[src/rtl/sram_slot_if.sv]
// Bus bundle between the slot arbiter, its SRAM clients and the SRAM pin logic.
// slave = arbiter side, master = client/pin side.
interface sram_slot_if #(
    parameter int N_CLIENTS = 4,
    parameter int ADDR_W    = 20,
    parameter int DATA_W    = 16
);
    logic                          i_start;
    logic [N_CLIENTS-1:0]          i_client_en;
    logic [N_CLIENTS*ADDR_W-1:0]   i_client_addr;
    logic [N_CLIENTS-1:0]          i_client_we_n;
    logic [N_CLIENTS*DATA_W-1:0]   i_client_wdata;
    logic [N_CLIENTS-1:0]          i_client_done;
    logic [N_CLIENTS-1:0]          o_grant;
    logic [DATA_W-1:0]             o_client_rdata;
    logic [ADDR_W-1:0]             o_sram_addr;
    logic                          o_sram_we_n;
    logic [DATA_W-1:0]             o_sram_wdata;
    logic                          o_sram_dq_oe;
    logic [DATA_W-1:0]             i_sram_dq;
    logic                          o_busy;
    logic                          o_frame_done;
    logic                          o_overrun;
    logic                          o_timeout;

    modport slave (
        input  i_start, i_client_en, i_client_addr, i_client_we_n, i_client_wdata,
               i_client_done, i_sram_dq,
        output o_grant, o_client_rdata, o_sram_addr, o_sram_we_n, o_sram_wdata,
               o_sram_dq_oe, o_busy, o_frame_done, o_overrun, o_timeout
    );

    modport master (
        output i_start, i_client_en, i_client_addr, i_client_we_n, i_client_wdata,
               i_client_done, i_sram_dq,
        input  o_grant, o_client_rdata, o_sram_addr, o_sram_we_n, o_sram_wdata,
               o_sram_dq_oe, o_busy, o_frame_done, o_overrun, o_timeout
    );
endinterface

[src/rtl/sram_slot_arbiter.sv]
// Per-sample time-slot arbiter for the shared async SRAM: grants enabled clients in ascending order.
// Define SRAM_SLOT_TIMEOUT_EN to force a handover after TIMEOUT_CYC granted cycles without done.
module sram_slot_arbiter #(
    parameter int N_CLIENTS   = 4,
    parameter int ADDR_W      = 20,
    parameter int DATA_W      = 16,
    parameter int TIMEOUT_CYC = 64
) (
    input logic          i_AUD_BCLK,
    input logic          i_rst_n,
    sram_slot_if.slave   io_bus
);
    localparam int CUR_W = (N_CLIENTS > 1) ? $clog2(N_CLIENTS) : 1;

    if (N_CLIENTS < 1 || N_CLIENTS > 8 || TIMEOUT_CYC < 2) begin : g_bad_param
        $error("sram_slot_arbiter: parameter out of range");
    end

    typedef enum logic {S_IDLE = 1'b0, S_SLOT = 1'b1} state_t;

    state_t                 r_state, w_state_n;
    logic [CUR_W-1:0]       r_cur, w_cur_n;
    logic [N_CLIENTS-1:0]   r_mask, w_mask_n;
    logic [N_CLIENTS-1:0]   r_grant, w_grant_n;
    logic                   r_frame_done, r_overrun, r_timeout;
    logic                   w_fd_n, w_ov_n, w_to_n;
    logic                   w_has_first, w_has_next, w_done_cur, w_tmo;
    logic [CUR_W-1:0]       w_first_idx, w_next_idx;
    logic [N_CLIENTS-1:0]   w_cur_oh, w_above;

    // Lowest set bit: {found, index}
    function automatic logic [CUR_W:0] f_lowest(input logic [N_CLIENTS-1:0] v);
        logic [CUR_W:0] res;
        res = '0;
        for (int i = N_CLIENTS - 1; i >= 0; i--)
            if (v[i]) res = {1'b1, CUR_W'(i)};
        return res;
    endfunction

    assign {w_has_first, w_first_idx} = f_lowest(io_bus.i_client_en);
    assign w_cur_oh   = N_CLIENTS'(1) << r_cur;
    assign w_above    = r_mask & ~(w_cur_oh | (w_cur_oh - N_CLIENTS'(1)));
    assign {w_has_next, w_next_idx} = f_lowest(w_above);
    assign w_done_cur = io_bus.i_client_done[r_cur];

`ifdef SRAM_SLOT_TIMEOUT_EN
    localparam int CNT_W = $clog2(TIMEOUT_CYC);
    logic [CNT_W-1:0] r_cnt;
    logic             w_cnt_clr;

    // Counter reads 0 on the first granted cycle of every slot
    assign w_tmo     = (r_state == S_SLOT) && !w_done_cur && (r_cnt == CNT_W'(TIMEOUT_CYC - 1));
    assign w_cnt_clr = (r_state != S_SLOT) || w_done_cur || w_tmo;

    always_ff @(posedge i_AUD_BCLK or negedge i_rst_n) begin
        if (!i_rst_n)       r_cnt <= '0;
        else if (w_cnt_clr) r_cnt <= '0;
        else                r_cnt <= r_cnt + 1'b1;
    end
`else
    assign w_tmo = 1'b0;
`endif

    always_comb begin
        w_state_n = r_state;
        w_cur_n   = r_cur;
        w_mask_n  = r_mask;
        w_fd_n    = 1'b0;
        w_ov_n    = 1'b0;
        w_to_n    = 1'b0;
        case (r_state)
            S_IDLE: begin
                if (io_bus.i_start) begin
                    w_mask_n = io_bus.i_client_en;
                    if (w_has_first) begin
                        w_state_n = S_SLOT;
                        w_cur_n   = w_first_idx;
                    end else begin
                        w_fd_n = 1'b1;
                    end
                end
            end
            S_SLOT: begin
                w_ov_n = io_bus.i_start;
                if (w_done_cur || w_tmo) begin
                    w_to_n = w_tmo;
                    if (w_has_next) begin
                        w_cur_n = w_next_idx;
                    end else begin
                        w_state_n = S_IDLE;
                        w_fd_n    = 1'b1;
                    end
                end
            end
            default: w_state_n = S_IDLE;
        endcase
        w_grant_n = (w_state_n == S_SLOT) ? (N_CLIENTS'(1) << w_cur_n) : '0;
    end

    always_ff @(posedge i_AUD_BCLK or negedge i_rst_n) begin
        if (!i_rst_n) begin
            r_state      <= S_IDLE;
            r_cur        <= '0;
            r_mask       <= '0;
            r_grant      <= '0;
            r_frame_done <= 1'b0;
            r_overrun    <= 1'b0;
            r_timeout    <= 1'b0;
        end else begin
            r_state      <= w_state_n;
            r_cur        <= w_cur_n;
            r_mask       <= w_mask_n;
            r_grant      <= w_grant_n;
            r_frame_done <= w_fd_n;
            r_overrun    <= w_ov_n;
            r_timeout    <= w_to_n;
        end
    end

    // SRAM mux; DQ is only driven while the granted client writes
    logic [ADDR_W-1:0] w_sram_addr;
    logic              w_sram_we_n;
    logic [DATA_W-1:0] w_sram_wdata;

    always_comb begin
        w_sram_addr  = '0;
        w_sram_we_n  = 1'b1;
        w_sram_wdata = '0;
        if (r_state == S_SLOT) begin
            w_sram_addr = io_bus.i_client_addr[int'(r_cur)*ADDR_W +: ADDR_W];
            w_sram_we_n = io_bus.i_client_we_n[r_cur];
            if (!w_sram_we_n)
                w_sram_wdata = io_bus.i_client_wdata[int'(r_cur)*DATA_W +: DATA_W];
        end
    end

    assign io_bus.o_grant        = r_grant;
    assign io_bus.o_busy         = (r_state == S_SLOT);
    assign io_bus.o_frame_done   = r_frame_done;
    assign io_bus.o_overrun      = r_overrun;
    assign io_bus.o_timeout      = r_timeout;
    assign io_bus.o_sram_addr    = w_sram_addr;
    assign io_bus.o_sram_we_n    = w_sram_we_n;
    assign io_bus.o_sram_wdata   = w_sram_wdata;
    assign io_bus.o_sram_dq_oe   = ~w_sram_we_n;
    assign io_bus.o_client_rdata = io_bus.i_sram_dq;
endmodule

[src/flat_wrapper.sv]
// flat-port wrapper written by rule: the top's interface ports become plain ports
module sram_slot_arbiter_flat 
#(
    parameter int N_CLIENTS   = 4,
    parameter int ADDR_W      = 20,
    parameter int DATA_W      = 16,
    parameter int TIMEOUT_CYC = 64
)
  (i_AUD_BCLK, i_rst_n, io_bus_i_start, io_bus_i_client_en, io_bus_i_client_addr, io_bus_i_client_we_n, io_bus_i_client_wdata, io_bus_i_client_done, io_bus_i_sram_dq, io_bus_o_grant, io_bus_o_client_rdata, io_bus_o_sram_addr, io_bus_o_sram_we_n, io_bus_o_sram_wdata, io_bus_o_sram_dq_oe, io_bus_o_busy, io_bus_o_frame_done, io_bus_o_overrun, io_bus_o_timeout);
  sram_slot_if #(.N_CLIENTS(N_CLIENTS), .ADDR_W(ADDR_W), .DATA_W(DATA_W)) io_bus_i ();
  input logic i_AUD_BCLK;
  input logic i_rst_n;
  input wire logic [$bits(io_bus_i.i_start)-1:0] io_bus_i_start;
  input wire logic [$bits(io_bus_i.i_client_en)-1:0] io_bus_i_client_en;
  input wire logic [$bits(io_bus_i.i_client_addr)-1:0] io_bus_i_client_addr;
  input wire logic [$bits(io_bus_i.i_client_we_n)-1:0] io_bus_i_client_we_n;
  input wire logic [$bits(io_bus_i.i_client_wdata)-1:0] io_bus_i_client_wdata;
  input wire logic [$bits(io_bus_i.i_client_done)-1:0] io_bus_i_client_done;
  input wire logic [$bits(io_bus_i.i_sram_dq)-1:0] io_bus_i_sram_dq;
  output wire logic [$bits(io_bus_i.o_grant)-1:0] io_bus_o_grant;
  output wire logic [$bits(io_bus_i.o_client_rdata)-1:0] io_bus_o_client_rdata;
  output wire logic [$bits(io_bus_i.o_sram_addr)-1:0] io_bus_o_sram_addr;
  output wire logic [$bits(io_bus_i.o_sram_we_n)-1:0] io_bus_o_sram_we_n;
  output wire logic [$bits(io_bus_i.o_sram_wdata)-1:0] io_bus_o_sram_wdata;
  output wire logic [$bits(io_bus_i.o_sram_dq_oe)-1:0] io_bus_o_sram_dq_oe;
  output wire logic [$bits(io_bus_i.o_busy)-1:0] io_bus_o_busy;
  output wire logic [$bits(io_bus_i.o_frame_done)-1:0] io_bus_o_frame_done;
  output wire logic [$bits(io_bus_i.o_overrun)-1:0] io_bus_o_overrun;
  output wire logic [$bits(io_bus_i.o_timeout)-1:0] io_bus_o_timeout;
  assign io_bus_i.i_start = io_bus_i_start;
  assign io_bus_i.i_client_en = io_bus_i_client_en;
  assign io_bus_i.i_client_addr = io_bus_i_client_addr;
  assign io_bus_i.i_client_we_n = io_bus_i_client_we_n;
  assign io_bus_i.i_client_wdata = io_bus_i_client_wdata;
  assign io_bus_i.i_client_done = io_bus_i_client_done;
  assign io_bus_i.i_sram_dq = io_bus_i_sram_dq;
  assign io_bus_o_grant = io_bus_i.o_grant;
  assign io_bus_o_client_rdata = io_bus_i.o_client_rdata;
  assign io_bus_o_sram_addr = io_bus_i.o_sram_addr;
  assign io_bus_o_sram_we_n = io_bus_i.o_sram_we_n;
  assign io_bus_o_sram_wdata = io_bus_i.o_sram_wdata;
  assign io_bus_o_sram_dq_oe = io_bus_i.o_sram_dq_oe;
  assign io_bus_o_busy = io_bus_i.o_busy;
  assign io_bus_o_frame_done = io_bus_i.o_frame_done;
  assign io_bus_o_overrun = io_bus_i.o_overrun;
  assign io_bus_o_timeout = io_bus_i.o_timeout;
  sram_slot_arbiter #(.N_CLIENTS(N_CLIENTS), .ADDR_W(ADDR_W), .DATA_W(DATA_W), .TIMEOUT_CYC(TIMEOUT_CYC)) u_core (.i_AUD_BCLK(i_AUD_BCLK), .i_rst_n(i_rst_n), .io_bus(io_bus_i));
endmodule
[config.mk]
export PLATFORM = asap7
export DESIGN_NAME = sram_slot_arbiter_flat
export DESIGN_NICKNAME = d
export VERILOG_FILES = /design/src/rtl/sram_slot_if.sv /design/src/rtl/sram_slot_arbiter.sv /design/src/flat_wrapper.sv
export SDC_FILE = /design/constraint.sdc
export NUM_CORES = 1
export LEC_CHECK = 0
export BUFFER_PORTS_ARGS = -buffer_cell BUFx4_ASAP7_75t_R
export CORE_MARGIN = 1
export CORE_UTILIZATION = 35
export CORNER = TC
export CTS_CLUSTER_SIZE = 16
export DETAILED_ROUTE_END_ITERATION = 10
export HOLD_SLACK_MARGIN = 15.0
export MAX_ROUTING_LAYER = M5
export PLACE_DENSITY = 0.74
export SKIP_CTS_REPAIR_TIMING = 1
export SLEW_MARGIN = 20
export SYNTH_ARGS = -nofsm -noshare
export SYNTH_HDL_FRONTEND = slang
export SYNTH_SLANG_ARGS = --single-unit
[constraint.sdc]
# times in ps, capacitances in fF
create_clock -name i_AUD_BCLK -period 740 [get_ports i_AUD_BCLK]
set_clock_uncertainty 15 [all_clocks]
set_input_delay 74 -clock i_AUD_BCLK [delete_from_list [all_inputs] [get_ports i_AUD_BCLK]]
set_output_delay 74 -clock i_AUD_BCLK [all_outputs]
set_load 1 [all_outputs]
* After elaboration in Yosys (flattened, before gate mapping) *
Cells that the tools add are included.

word-level totals
  output and inout port bits = 62
  word-level logic and storage cells = 52
  bits in registers = 13
  bits of input ports = 175

operators by class
  $add $sub $neg = 1
  $mul = 1
  bitwise operators = 5
  reductions and logical operators = 1
  order comparisons = 1
  multiplexer cells = 33
  shift-type cells = 4

operator list
  operator             number
  $shiftx 80x32->20    1
  $shiftx 64x7->16     1
  $mux 16              2
  $mux 3               8
  $mux 20              1
  $mux 1               12
  $mux 2               4
  $shl 1x2->4 const A  2
  $mul 2x3->5 const B  1
  $and 4x4->4          1
  $bmux 1 s2           2
  $mux 4               1
  $not 4->4            1
  $or 4x4->4           1
  $pmux 1 s2           2
  $pmux 2 s2           1
  $sub 4x1->4 const B  1
  $lt 2x3->1 const B   1
  $not 1->1            2
  $reduce_and 2->1     1

* Logic depth before layout (Yosys ltp) *
Gate-level depths: netlist of the first run.

  word-level depth = 14
  depth in mapped cells = 7

* Worst setup path after synthesis of the first run *
OpenSTA, ideal clock, no wires.

  path kind = flip-flop to output port
  start = reg u_core.r_cur[1]
  end = out io_bus_o_sram_wdata[10]
  data required time = 651.0 ps
  data arrival time = 236.8 ps
  slack = 414.2 ps
  cell stages (with the launch flop) = 7
  path buffers = 3
  cell sequence = DFFASRHQNx1 -> BUFx6f -> BUFx4f -> OA211x2 -> OA21x2 -> BUFx3 -> OA211x2

between the ends
  word-level cells in the longest chain between the ends = 4

RTL lines
  item                                                                      RTL line                  text
  from (decl)                                                               sram_slot_arbiter.sv:22   logic [CUR_W-1:0] r_cur, w_cur_n;
  from (signal assigned)                                                    sram_slot_arbiter.sv:111  r_cur <= w_cur_n;
  parallel branches: the longest is 2 deep, another holds $shiftx 64x7->16  n/a
  $mux 16 (*)                                                               sram_slot_arbiter.sv:132  if (!w_sram_we_n)
  $mux 16 (*)                                                               sram_slot_arbiter.sv:129  if (r_state == S_SLOT) begin
  to (decl)                                                                 flat_wrapper.sv:24        output wire logic [$bits(io_bus_i.o_sram_wdata)-1:0] io_bus_o_sram_wdata;

Every way passes the cells marked *. The select of a mux whose other input is x is not followed.

* Worst setup path after layout of the first run *
  start = reg u_core.r_cur[0]
  end = out io_bus_o_sram_wdata[2]

The elaborated chain is that of the path after synthesis.

==> metrics.md, run 1 <==
| Metric | Value |
|---|---|
| Die W | `approximately 12 microns` |
| Dpl ws | `around 290 ps` |
| CTS tree | `done` |
| Drt wl/cell | `about 1.9 microns` |
| Row cnt | `35` |
| Area leader, netlist | `AO21x1` |
| Switch share | `a little over a third` |
| Clock Latency Late Sink | `40 ps` |
| Gate Count Post-Synth | `339` |
| Setup TNS Final | `0 ps` |
| Dpl cells | `577` |
| Fin worst setup slack | `about 270 ps` |
| Worst setup path class | `reg -> out` |
| Die height | `between 10 and 15 microns` |
| Share of cells above drive strength 1 | `72.5%` |
| Max Freq | `2.13 GHz` |
| Comb pwr share | `between 80 and 90%` |
| Max-cap violation count | `0` |
| Fin. Hold Viols | `0` |
| DR pass1 iterations | `3` |
| Sequential share of power | `around a tenth` |
| Final Cell Area | `between 50 and 60 sq um` |
| IO Pins | `237` |
| Post-synthesis area per instance | `between 0.09 and 0.1 sq um` |
| Residual DRC | `0` |
| Synth-to-Final Area Change | `61.7%` |
| Initial Utilization | `a little over a third` |
| GPL Wtd Cong | `between 0.5 and 0.6` |
| Grt ovf | `0` |
| Hpwl dp | `939 microns` |
| Slew headroom | `between 40% and 50%` |
| Outcome | `finished, final reports clean` |
| Worst-margin pin slew | `183 ps` |
| Post-layout util | `58.9%` |
| Most used cell, CP | `OA211x2` |
| CP Capture Type | `output port` |
| Antenna-violating nets left | `0` |
| Top delay family on crit path | `compound AO/OA/AOI/OAI gates` |
| CP Buf/Inv Count | `2` |
| Root buffer cell | `BUFx2` |
| Final Power | `between 400 and 500 uW` |
| WHS | `~33 ps` |
| # setup viols final | `0` |
| Synth Register Bits | `12` |
| DR vias | `around 3,600` |
| Most common cell after layout, fill and taps aside | `BUFx4` |
| Die area | `roughly 140 sq um` |
| Mapped Area | `between 30 and 40 sq um` |
| RSZ-0062 raised after global routing | `no` |
| CORE AREA | `slightly above 90 sq um` |
| Synth cell types | `25` |
| Startpoint class of the critical path | `flip-flop` |
| Port bufs | `just over 200` |
| Sequential area share after synthesis | `~14%` |
| Largest net degree at the start of global routing | `80` |
| DP Area | `53.2 sq um` |
| Total global-route track usage | `between 10% and 20%` |
| Cell Chain, Critical Path | `BUFx3, NAND2x1, OA211x2, OA21x2, OA211x2, BUFx4` |
| Leak | `about 53 nW` |
| CP peak stage delay | `just over 100 ps` |
| Clk pwr share | `between 2 and 2.5%` |
| Post-synth top area share | `~20%` |
| Psw | `about 150 uW` |
| Tcrit/Tclk final | `between 60% and 70%` |
| CTS max path bufs | `2` |
| PwrDens | `~7600 nW/um^2` |
| Critical Path Fanout Max | `30` |
| First-pass GRT wire length | `1730 microns` |
| Worst hold path class | `in -> async` |
| Final Critical Period | `469 ps` |
| Drt first-iter violations | `about 120` |
| Vias per cell | `6.24` |
| Ys Warns | `1` |
| WP data required | `651 ps` |
| Max H-tree Level | `1` |
| Commonest non-fill, non-tap cells in the layout | `BUFx4 (203), AO21x1 (77), AND2x2 (75)` |
| WL final | `1120 microns` |
| Critical Path AT | `380 ps` |
| Synth area leaders | `AO21x1 (20%), AND2x2 (20%), OA211x2 (14%)` |
| Peak supply drop | `0.00203 V` |
| Antenna diodes | `0` |
| Clock Sinks | `12` |
| Final Non-Filler Cells | `slightly below 600` |
| Final Slew Violations | `0` |
| TritonCTS Buffers | `3` |
| Final #Nets | `690` |
| Vias in the first global route | `3,564` |
| Slowest cell on crit path | `DFFASRHQNx1` |
| Pint | `around 260 uW` |
| Clk slew on worst S/H paths | `roughly 20 ps` |
## layout make-up
type | instances | area (sq um)
clock buffers | 3 | 0.219
fillers | 540 | 37.8
inverters | 19 | 0.889
multi-input cells | 258 | 24.2
flip-flops and latches | 12 | 4.55
well taps | 70 | 2.04
tie cells | 13 | 0.569
repair buffers | 208 | 21.6
## Yosys cell counts
master,instances
AND2x2,75
AND3x1,4
AND3x2,2
AO21x1,77
AO32x1,1
AOI21x1,1
AOI22x1,2
BUFx2,43
BUFx3,2
BUFx4f,1
BUFx6f,2
DFFASRHQNx1,12
INVx1,17
INVx2,1
INVx3,1
NAND2x1,7
NOR2x1,2
OA211x2,41
OA21x2,4
OAI21x1,1
OAI22x1,2
OR2x2,36
OR4x1,3
TIEHIx1,1
TIELOx1,1
## cell families (layout without fill, tap and decap cells)
kind of cell,after synthesis,after routing,synth area share (%)
AOI/OAI and AO/OA,129,129,38.4
and+or+nand+nor,129,129,34.0
buffers and inverters,67,230,13.7
DFF,12,12,13.6
other,2,13,0.262
## path summary, 6_finish.rpt
check | start | end | slack [ps] | cells past startpoint
max | u_core.r_cur[0]$_DFF_PN0_ | io_bus_o_sram_wdata[2] | 271 | 6
min | i_rst_n | u_core.r_cur[1]$_DFF_PN0_ | 33 | 2
max reg2reg | u_core.r_cur[0]$_DFF_PN0_ | u_core.io_bus.o_grant[2]$_DFF_PN0_ | 305 | 6
min reg2reg | u_core.r_mask[1]$_DFFE_PN0P_ | u_core.r_mask[1]$_DFFE_PN0P_ | 56 | 2
max in group asynchronous | i_rst_n | u_core.io_bus.o_grant[3]$_DFF_PN0_ | 662 | 2
min in group i_AUD_BCLK | io_bus_i_client_en[3] | u_core.r_mask[3]$_DFFE_PN0P_ | 51 | 2
## layer usage
layer  vias to the layer above  global-route usage, %  wire length [microns]
M7                           -                      -                      0
M6                           0                      -                      0
M5                           0                   6.51                    128
M4                         143                   4.09                    156
M3                         289                   16.8                    449
M2                        1737                   20.1                    384
M1                        1471                      -                      -
## power groups by stage
stage / registers [mW] / clock network (mW) / logic [mW]
global route: 0.0405 / 0.0105 / 0.377
CTS: 0.0399 / 0.00978 / 0.355
finish: 0.0397 / 0.00968 / 0.360
floorplan: 0.0348 / 0 / 0.260
detailed placement: 0.0404 / 0 / 0.354
global placement: 0.0404 / 0 / 0.352
## registers in the layout (all words and copies together) (netlist names)
signal,cells
u_core.r_cur,2
u_core.io_bus.o_overrun,1
u_core.io_bus.o_frame_done,1
u_core.r_mask,3
u_core.io_bus.o_grant,4
u_core.io_bus.o_busy,1
Power figures use the tool's default switching activity.
==> run 2: changes to the inputs <==
==> constraint.sdc (replaced) <==
# times in ps, capacitances in fF
create_clock -name i_AUD_BCLK -period 470 [get_ports i_AUD_BCLK]
set_clock_uncertainty 15 [all_clocks]
set_input_delay 47 -clock i_AUD_BCLK [delete_from_list [all_inputs] [get_ports i_AUD_BCLK]]
set_output_delay 47 -clock i_AUD_BCLK [all_outputs]
set_load 1 [all_outputs]
==> metrics.md, run 2 (synthesized netlist as in run 1, its figures left out) <==
| Metric | Value |
|---|---|
| Cell Chain, Critical Path | `BUFx6f, OA211x2, OA21x2, OA211x2, BUFx4` |
| M3 Use GR | `17.5% (+0.72 points)` |
| Initial Utilization | `36.4% (unchanged)` |
| WHS Path Cells | `2` |
| R2r setup slk | `95 ps (-210 ps)` |
| Grt ovf | `0 (unchanged)` |
| Top delay family on crit path | `compound AO/OA/AOI/OAI gates` |
| Most used cell, CP | `OA211x2` |
| Startpoint class of the critical path | `flip-flop` |
| Worst-margin pin slew | `116 ps (-66.8 ps)` |
| Die W | `11.8 microns (unchanged)` |
| PwrDens | `11,900 nW/um^2 (+58%)` |
| Area occupied by multi-input gates | `24.2 sq um (unchanged)` |
| DR pass1 iterations | `4 (+1)` |
| CORE AREA | `91.9 sq um (unchanged)` |
| Hold Crit Start | `io_bus_i_client_en[3]` |
| Tcrit/Tclk final | `84.2%` |
| Die area | `139 sq um (unchanged)` |
| WP data required | `408 ps (-243 ps)` |
| Max-cap violation count | `0 (unchanged)` |
| Final #Nets | `692 (+0.29%)` |
| Worst flop-to-flop path startpoint | `u_core.r_cur[0]$_DFF_PN0_` |
| Drt first-iter violations | `90 (-27%)` |
| IO Pins | `237 (unchanged)` |
| Port bufs | `203 (unchanged)` |
| # setup viols final | `0 (unchanged)` |
| WL final | `1150 microns (+2.7%)` |
| Share of cells above drive strength 1 | `72.7% (+0.16 points)` |
| Grt peak-use layer | `M2` |
| Max Freq | `between 2 and 3 GHz` |
| GPL Wtd Cong | `0.576 (+2.5%)` |
| Post-layout util | `58.9% (about the same)` |
| CP Capture Type | `output port` |
| Row cnt | `35 (unchanged)` |
| Routed wl M3 | `460 microns (+2.4%)` |
| Commonest non-fill, non-tap cells in the layout | `BUFx4 (203), AO21x1 (77), AND2x2 (75)` |
| Antenna-violating nets left | `0 (unchanged)` |
| Vias in the first global route | `3,557 (-0.20%)` |
| Worst setup path class | `reg -> out` |
| Most common cell after layout, fill and taps aside | `BUFx4` |
| CP peak stage delay | `71 ps (-30 ps)` |
| Root buffer cell | `BUFx2` |
| First-pass GRT wire length | `1780 microns (+2.9%)` |
| Residual DRC | `0 (unchanged)` |
| Worst hold path class | `in -> reg` |
| Peak supply drop | `0.00356 V (+76%)` |
| DR vias | `3,624 (-0.44%)` |
| Hpwl dp | `955 microns (+1.7%)` |
| M4 wire length | `150 microns (-3.8%)` |
| Drt wl/cell | `1.96 microns (+2.2%)` |
| Number of flip-flops in the largest register | `4 (unchanged)` |
| Antenna diodes | `0 (unchanged)` |
| CP Buf/Inv Count | `2 (unchanged)` |
| GRT M4 Usage | `4.18% (+0.088 points)` |
| CTS max path bufs | `2 (unchanged)` |
| Clock Latency Late Sink | `42 ps (+2 ps)` |
| CTS tree | `done` |
| Fin. Hold Viols | `0 (unchanged)` |
| Slew headroom | `63.8% (+21 points)` |
| Clock Sinks | `12 (unchanged)` |
| Register area | `4.55 sq um (unchanged)` |
| Largest net degree at the start of global routing | `80 (unchanged)` |
| Final Slew Violations | `0 (unchanged)` |
| Synth-to-Final Area Change | `61.7% (about the same)` |
| # fillers | `570 (+5.6%)` |
| Critical Path Fanout Max | `79 (+160%)` |
| Final Critical Period | `about 400 ps` |
| Setup TNS Final | `0 ps (unchanged)` |
| Max H-tree Level | `1 (unchanged)` |
| TritonCTS Buffers | `3 (unchanged)` |
| M2 usage | `22.3% (+2.2 points)` |
| Reg2reg path depth | `5 (-1)` |
| Critical Path AT | `334 ps (-46 ps)` |
| Leak | `52.3 nW (-0.59%)` |
| Slowest cell on crit path | `DFFASRHQNx1` |
| RSZ-0062 raised after global routing | `no` |
| M2 Wirelength | `421 microns (+9.6%)` |
| Hold path endpoint | `u_core.r_mask[3]$_DFFE_PN0P_` |
| Total global-route track usage | `13.0% (+0.51 points)` |
| End of the worst register-to-register path | `u_core.io_bus.o_grant[2]$_DFF_PN0_` |
| Outcome | `finished, final reports clean` |
| Die height | `11.8 microns (unchanged)` |
| Clk slew on worst S/H paths | `24 ps (+4 ps)` |
| Vias per cell | `6.18 (-0.95%)` |
run 2: layout make-up:
cell class	instances	area share (%)
multi-input combinational	258	44.8
timing repair buffer	210	39.6
sequential	12	8.41
tap	70	3.77
inverter	19	1.64
tie	13	1.05
clock buffer	4	0.728
run 2: report_power, final:
part	internal (mW)	total, mW	switching (mW)
combinational	0.348	0.558	0.210
clock	0.0136	0.0238	0.0102
sequential	0.0478	0.0624	0.0146
total	0.410	0.645	0.235
run 2: how the worst max path moves through the flow:
| stage | slack (ps) | end | cells after the start | from |
|---|---|---|---|---|
| final | 74 | io_bus_o_sram_wdata[2] | 5 | u_core.r_cur[1]$_DFF_PN0_ |
| after CTS | 64 | io_bus_o_sram_wdata[3] | 5 | u_core.r_cur[1]$_DFF_PN0_ |
| after floorplan | 171 | io_bus_o_sram_wdata[10] | 6 | u_core.r_cur[1]$_DFF_PN0_ |
| after global routing | 57 | io_bus_o_sram_wdata[13] | 5 | u_core.r_cur[1]$_DFF_PN0_ |
| after global placement | 118 | u_core.io_bus.o_grant[2]$_DFF_PN0_ | 5 | u_core.r_cur[0]$_DFF_PN0_ |
| after detailed placement | 110 | u_core.io_bus.o_grant[2]$_DFF_PN0_ | 5 | u_core.r_cur[0]$_DFF_PN0_ |
run 2: metal layers:
metal  share of wire [%]  vias to the layer above
M5                    10                        0
M3                    40                      303
M7                     0                        -
M1                     -                     1476
M2                    37                     1704
M4                    13                      141
M6                     0                        0
run 2: metrics by stage:
step	area (sq um)	hold slack, ps	power, mW	setup WS (ps)	instances
2_1_floorplan	33.9	10.8	0.464	171	350
3_3_place_gp	53.5	36.9	0.622	118	580
3_5_place_dp	53.5	36.8	0.626	110	580
4_1_cts	53.9	-13.0	0.650	64.1	584
5_1_grt	54.1	17.3	0.676	56.9	586
6_report	54.1	19.8	0.645	74.1	586
==> run 3: changes to the inputs <==
==> constraint.sdc (replaced) <==
# times in ps, capacitances in fF
create_clock -name i_AUD_BCLK -period 390 [get_ports i_AUD_BCLK]
set_clock_uncertainty 15 [all_clocks]
set_input_delay 39 -clock i_AUD_BCLK [delete_from_list [all_inputs] [get_ports i_AUD_BCLK]]
set_output_delay 39 -clock i_AUD_BCLK [all_outputs]
set_load 1 [all_outputs]
==> metrics.md, run 3 (synthesized netlist as in run 1, its figures left out) <==
| Metric | Value |
|---|---|
| Outcome | `finished, final reports clean` |
| Root buffer cell | `BUFx2` |
| CP Capture Type | `output port` |
| Slew headroom | `74.6% (+11 points)` |
| Hold Crit Start | `io_bus_i_start` |
| Peak supply drop | `0.00375 V (+5.2%)` |
| PwrDens | `14,300 nW/um^2 (+20%)` |
| Comb pwr share | `88.0% (+1.4 points)` |
| Number of flip-flops in the largest register | `4 (unchanged)` |
| WP data required | `336 ps (-72 ps)` |
| Setup TNS Final | `0 ps (unchanged)` |
| Worst-margin pin slew | `81.2 ps (-34.7 ps)` |
| Worst flop-to-flop path startpoint | `u_core.r_cur[0]$_DFF_PN0_` |
| DR vias | `3,658 (+0.94%)` |
| CORE AREA | `91.9 sq um (unchanged)` |
| Largest net degree at the start of global routing | `48 (-40%)` |
| Port bufs | `203 (unchanged)` |
| Final Slew Violations | `0 (unchanged)` |
| CTS tree | `done` |
| R2r setup slk | `68 ps (-28 ps)` |
| Die W | `11.8 microns (unchanged)` |
| Initial Utilization | `36.4% (unchanged)` |
| DP Area | `53.9 sq um (+0.76%)` |
| Clk slew on worst S/H paths | `21 ps (-3 ps)` |
| Row cnt | `35 (unchanged)` |
| DR pass1 iterations | `4 (unchanged)` |
| Synth-to-Final Area Change | `62.6%` |
| Residual DRC | `0 (unchanged)` |
| Max Freq | `2.67 GHz` |
| Max-cap violation count | `0 (unchanged)` |
| Final Critical Period | `375 ps` |
| Die height | `11.8 microns (unchanged)` |
| WL final | `1140 microns (-0.78%)` |
| Antenna-violating nets left | `0 (unchanged)` |
| RSZ-0062 raised after global routing | `no` |
| Drt wl/cell | `1.93 microns (-1.5%)` |
| CP Launch Point | `u_core.r_cur[1]$_DFF_PN0_` |
| Commonest non-fill, non-tap cells in the layout | `BUFx4 (203), AO21x1 (77), AND2x2 (75)` |
| Pint | `493 uW (+20%)` |
| First-pass GRT wire length | `1770 microns (-0.95%)` |
| IO Pins | `237 (unchanged)` |
| Antenna diodes | `0 (unchanged)` |
| Max H-tree Level | `1 (unchanged)` |
| Total global-route track usage | `12.8% (-0.17 points)` |
| Final Cell Area | `54.4 sq um (+0.57%)` |
| Share of cells above drive strength 1 | `72.9% (+0.21 points)` |
| Leak | `52.7 nW (+0.74%)` |
| Clock Latency Late Sink | `40 ps (-2 ps)` |
| Clk pwr share | `2.4% (-1.3 points)` |
| Fin. Hold Viols | `0 (unchanged)` |
| Tcrit/Tclk final | `96.2%` |
| Drt first-iter violations | `67 (-26%)` |
| Vias in the first global route | `3,595 (+1.1%)` |
| GPL Wtd Cong | `0.587 (+1.9%)` |
| Worst setup path class | `reg -> out` |
| TritonCTS Buffers | `3 (unchanged)` |
| Sequential share of power | `9.6% (about the same)` |
| Hpwl dp | `976 microns (+2.2%)` |
| Most common cell after layout, fill and taps aside | `BUFx4` |
| Critical Path Fanout Max | `47 (-41%)` |
| Psw | `284 uW (+21%)` |
| # setup viols final | `0 (unchanged)` |
| Clock Sinks | `12 (unchanged)` |
| Worst hold path class | `in -> reg` |
| Final #Nets | `697 (+0.72%)` |
| Critical Path AT | `321 ps (-13 ps)` |
| Switch share | `36.6% (+0.16 points)` |
| Startpoint class of the critical path | `flip-flop` |
| Die area | `139 sq um (unchanged)` |
| Grt ovf | `0 (unchanged)` |
| CTS max path bufs | `2 (unchanged)` |
| Vias per cell | `6.20 (+0.25%)` |
[run 3: cell types whose count changed in the layout (fill, tap and decap cells not counted), sizes merged]
cell	before	now
BUF	214	218
[run 3: critical path, cell delays in order (launching register included)]
cell and delay, ps:
DFFASRHQNx1 73, BUFx6f 39, OA211x2 48, OA21x2 41, OA211x2 49, BUFx4 27
[run 3: layer usage]
metal  up-vias  routed length [microns]  global-route usage (%)
M1        1485                        -                       -
M2        1740                      368                    20.2
M3         292                      470                    18.0
M4         141                      177                    4.47
M5           0                      125                    5.90
M6           0                        0                       -
M7           -                        0                       -
[run 3: cell type report]
cell class / instances / area [sq um]
multi-input cells: 258 / 24.2
repair buffers: 215 / 21.9
fillers: 583 / 37.5
flip-flops and latches: 12 / 4.55
clock buffers: 3 / 0.219
inverters: 19 / 0.889
tie cells: 13 / 0.569
well taps: 70 / 2.04
[run 3: worst paths after layout]
check | cells after the start | endpoint
max in group asynchronous | 3 | u_core.r_mask[1]$_DFFE_PN0P_
min | 2 | u_core.io_bus.o_overrun$_DFF_PN0_
max | 5 | io_bus_o_sram_wdata[10]
min in group asynchronous | 3 | u_core.io_bus.o_grant[1]$_DFF_PN0_
min reg2reg | 2 | u_core.r_mask[1]$_DFFE_PN0P_
max reg2reg | 5 | u_core.io_bus.o_grant[2]$_DFF_PN0_
[run 3: per-stage QoR]
step	worst slack [ps]	total power, mW	hold slack [ps]	util, %	cells
6_report	14.9	0.777	17.6	59.2	590
5_1_grt	3.74	0.813	15.3	59.2	590
4_1_cts	13.6	0.783	-19.2	59.0	587
3_5_place_dp	59.9	0.764	28.5	58.7	584
3_3_place_gp	63.3	0.759	28.5	58.7	584
2_1_floorplan	99.2	0.559	2.84	-	350
[run 3: power groups by stage]
stage | sequential [mW] | combinational [mW] | clock [mW]
finish | 0.0745 | 0.684 | 0.0186
global route | 0.0757 | 0.716 | 0.0208
global placement | 0.0753 | 0.683 | 0
CTS | 0.0744 | 0.690 | 0.0191
floorplan | 0.0661 | 0.493 | 0
detailed placement | 0.0755 | 0.688 | 0
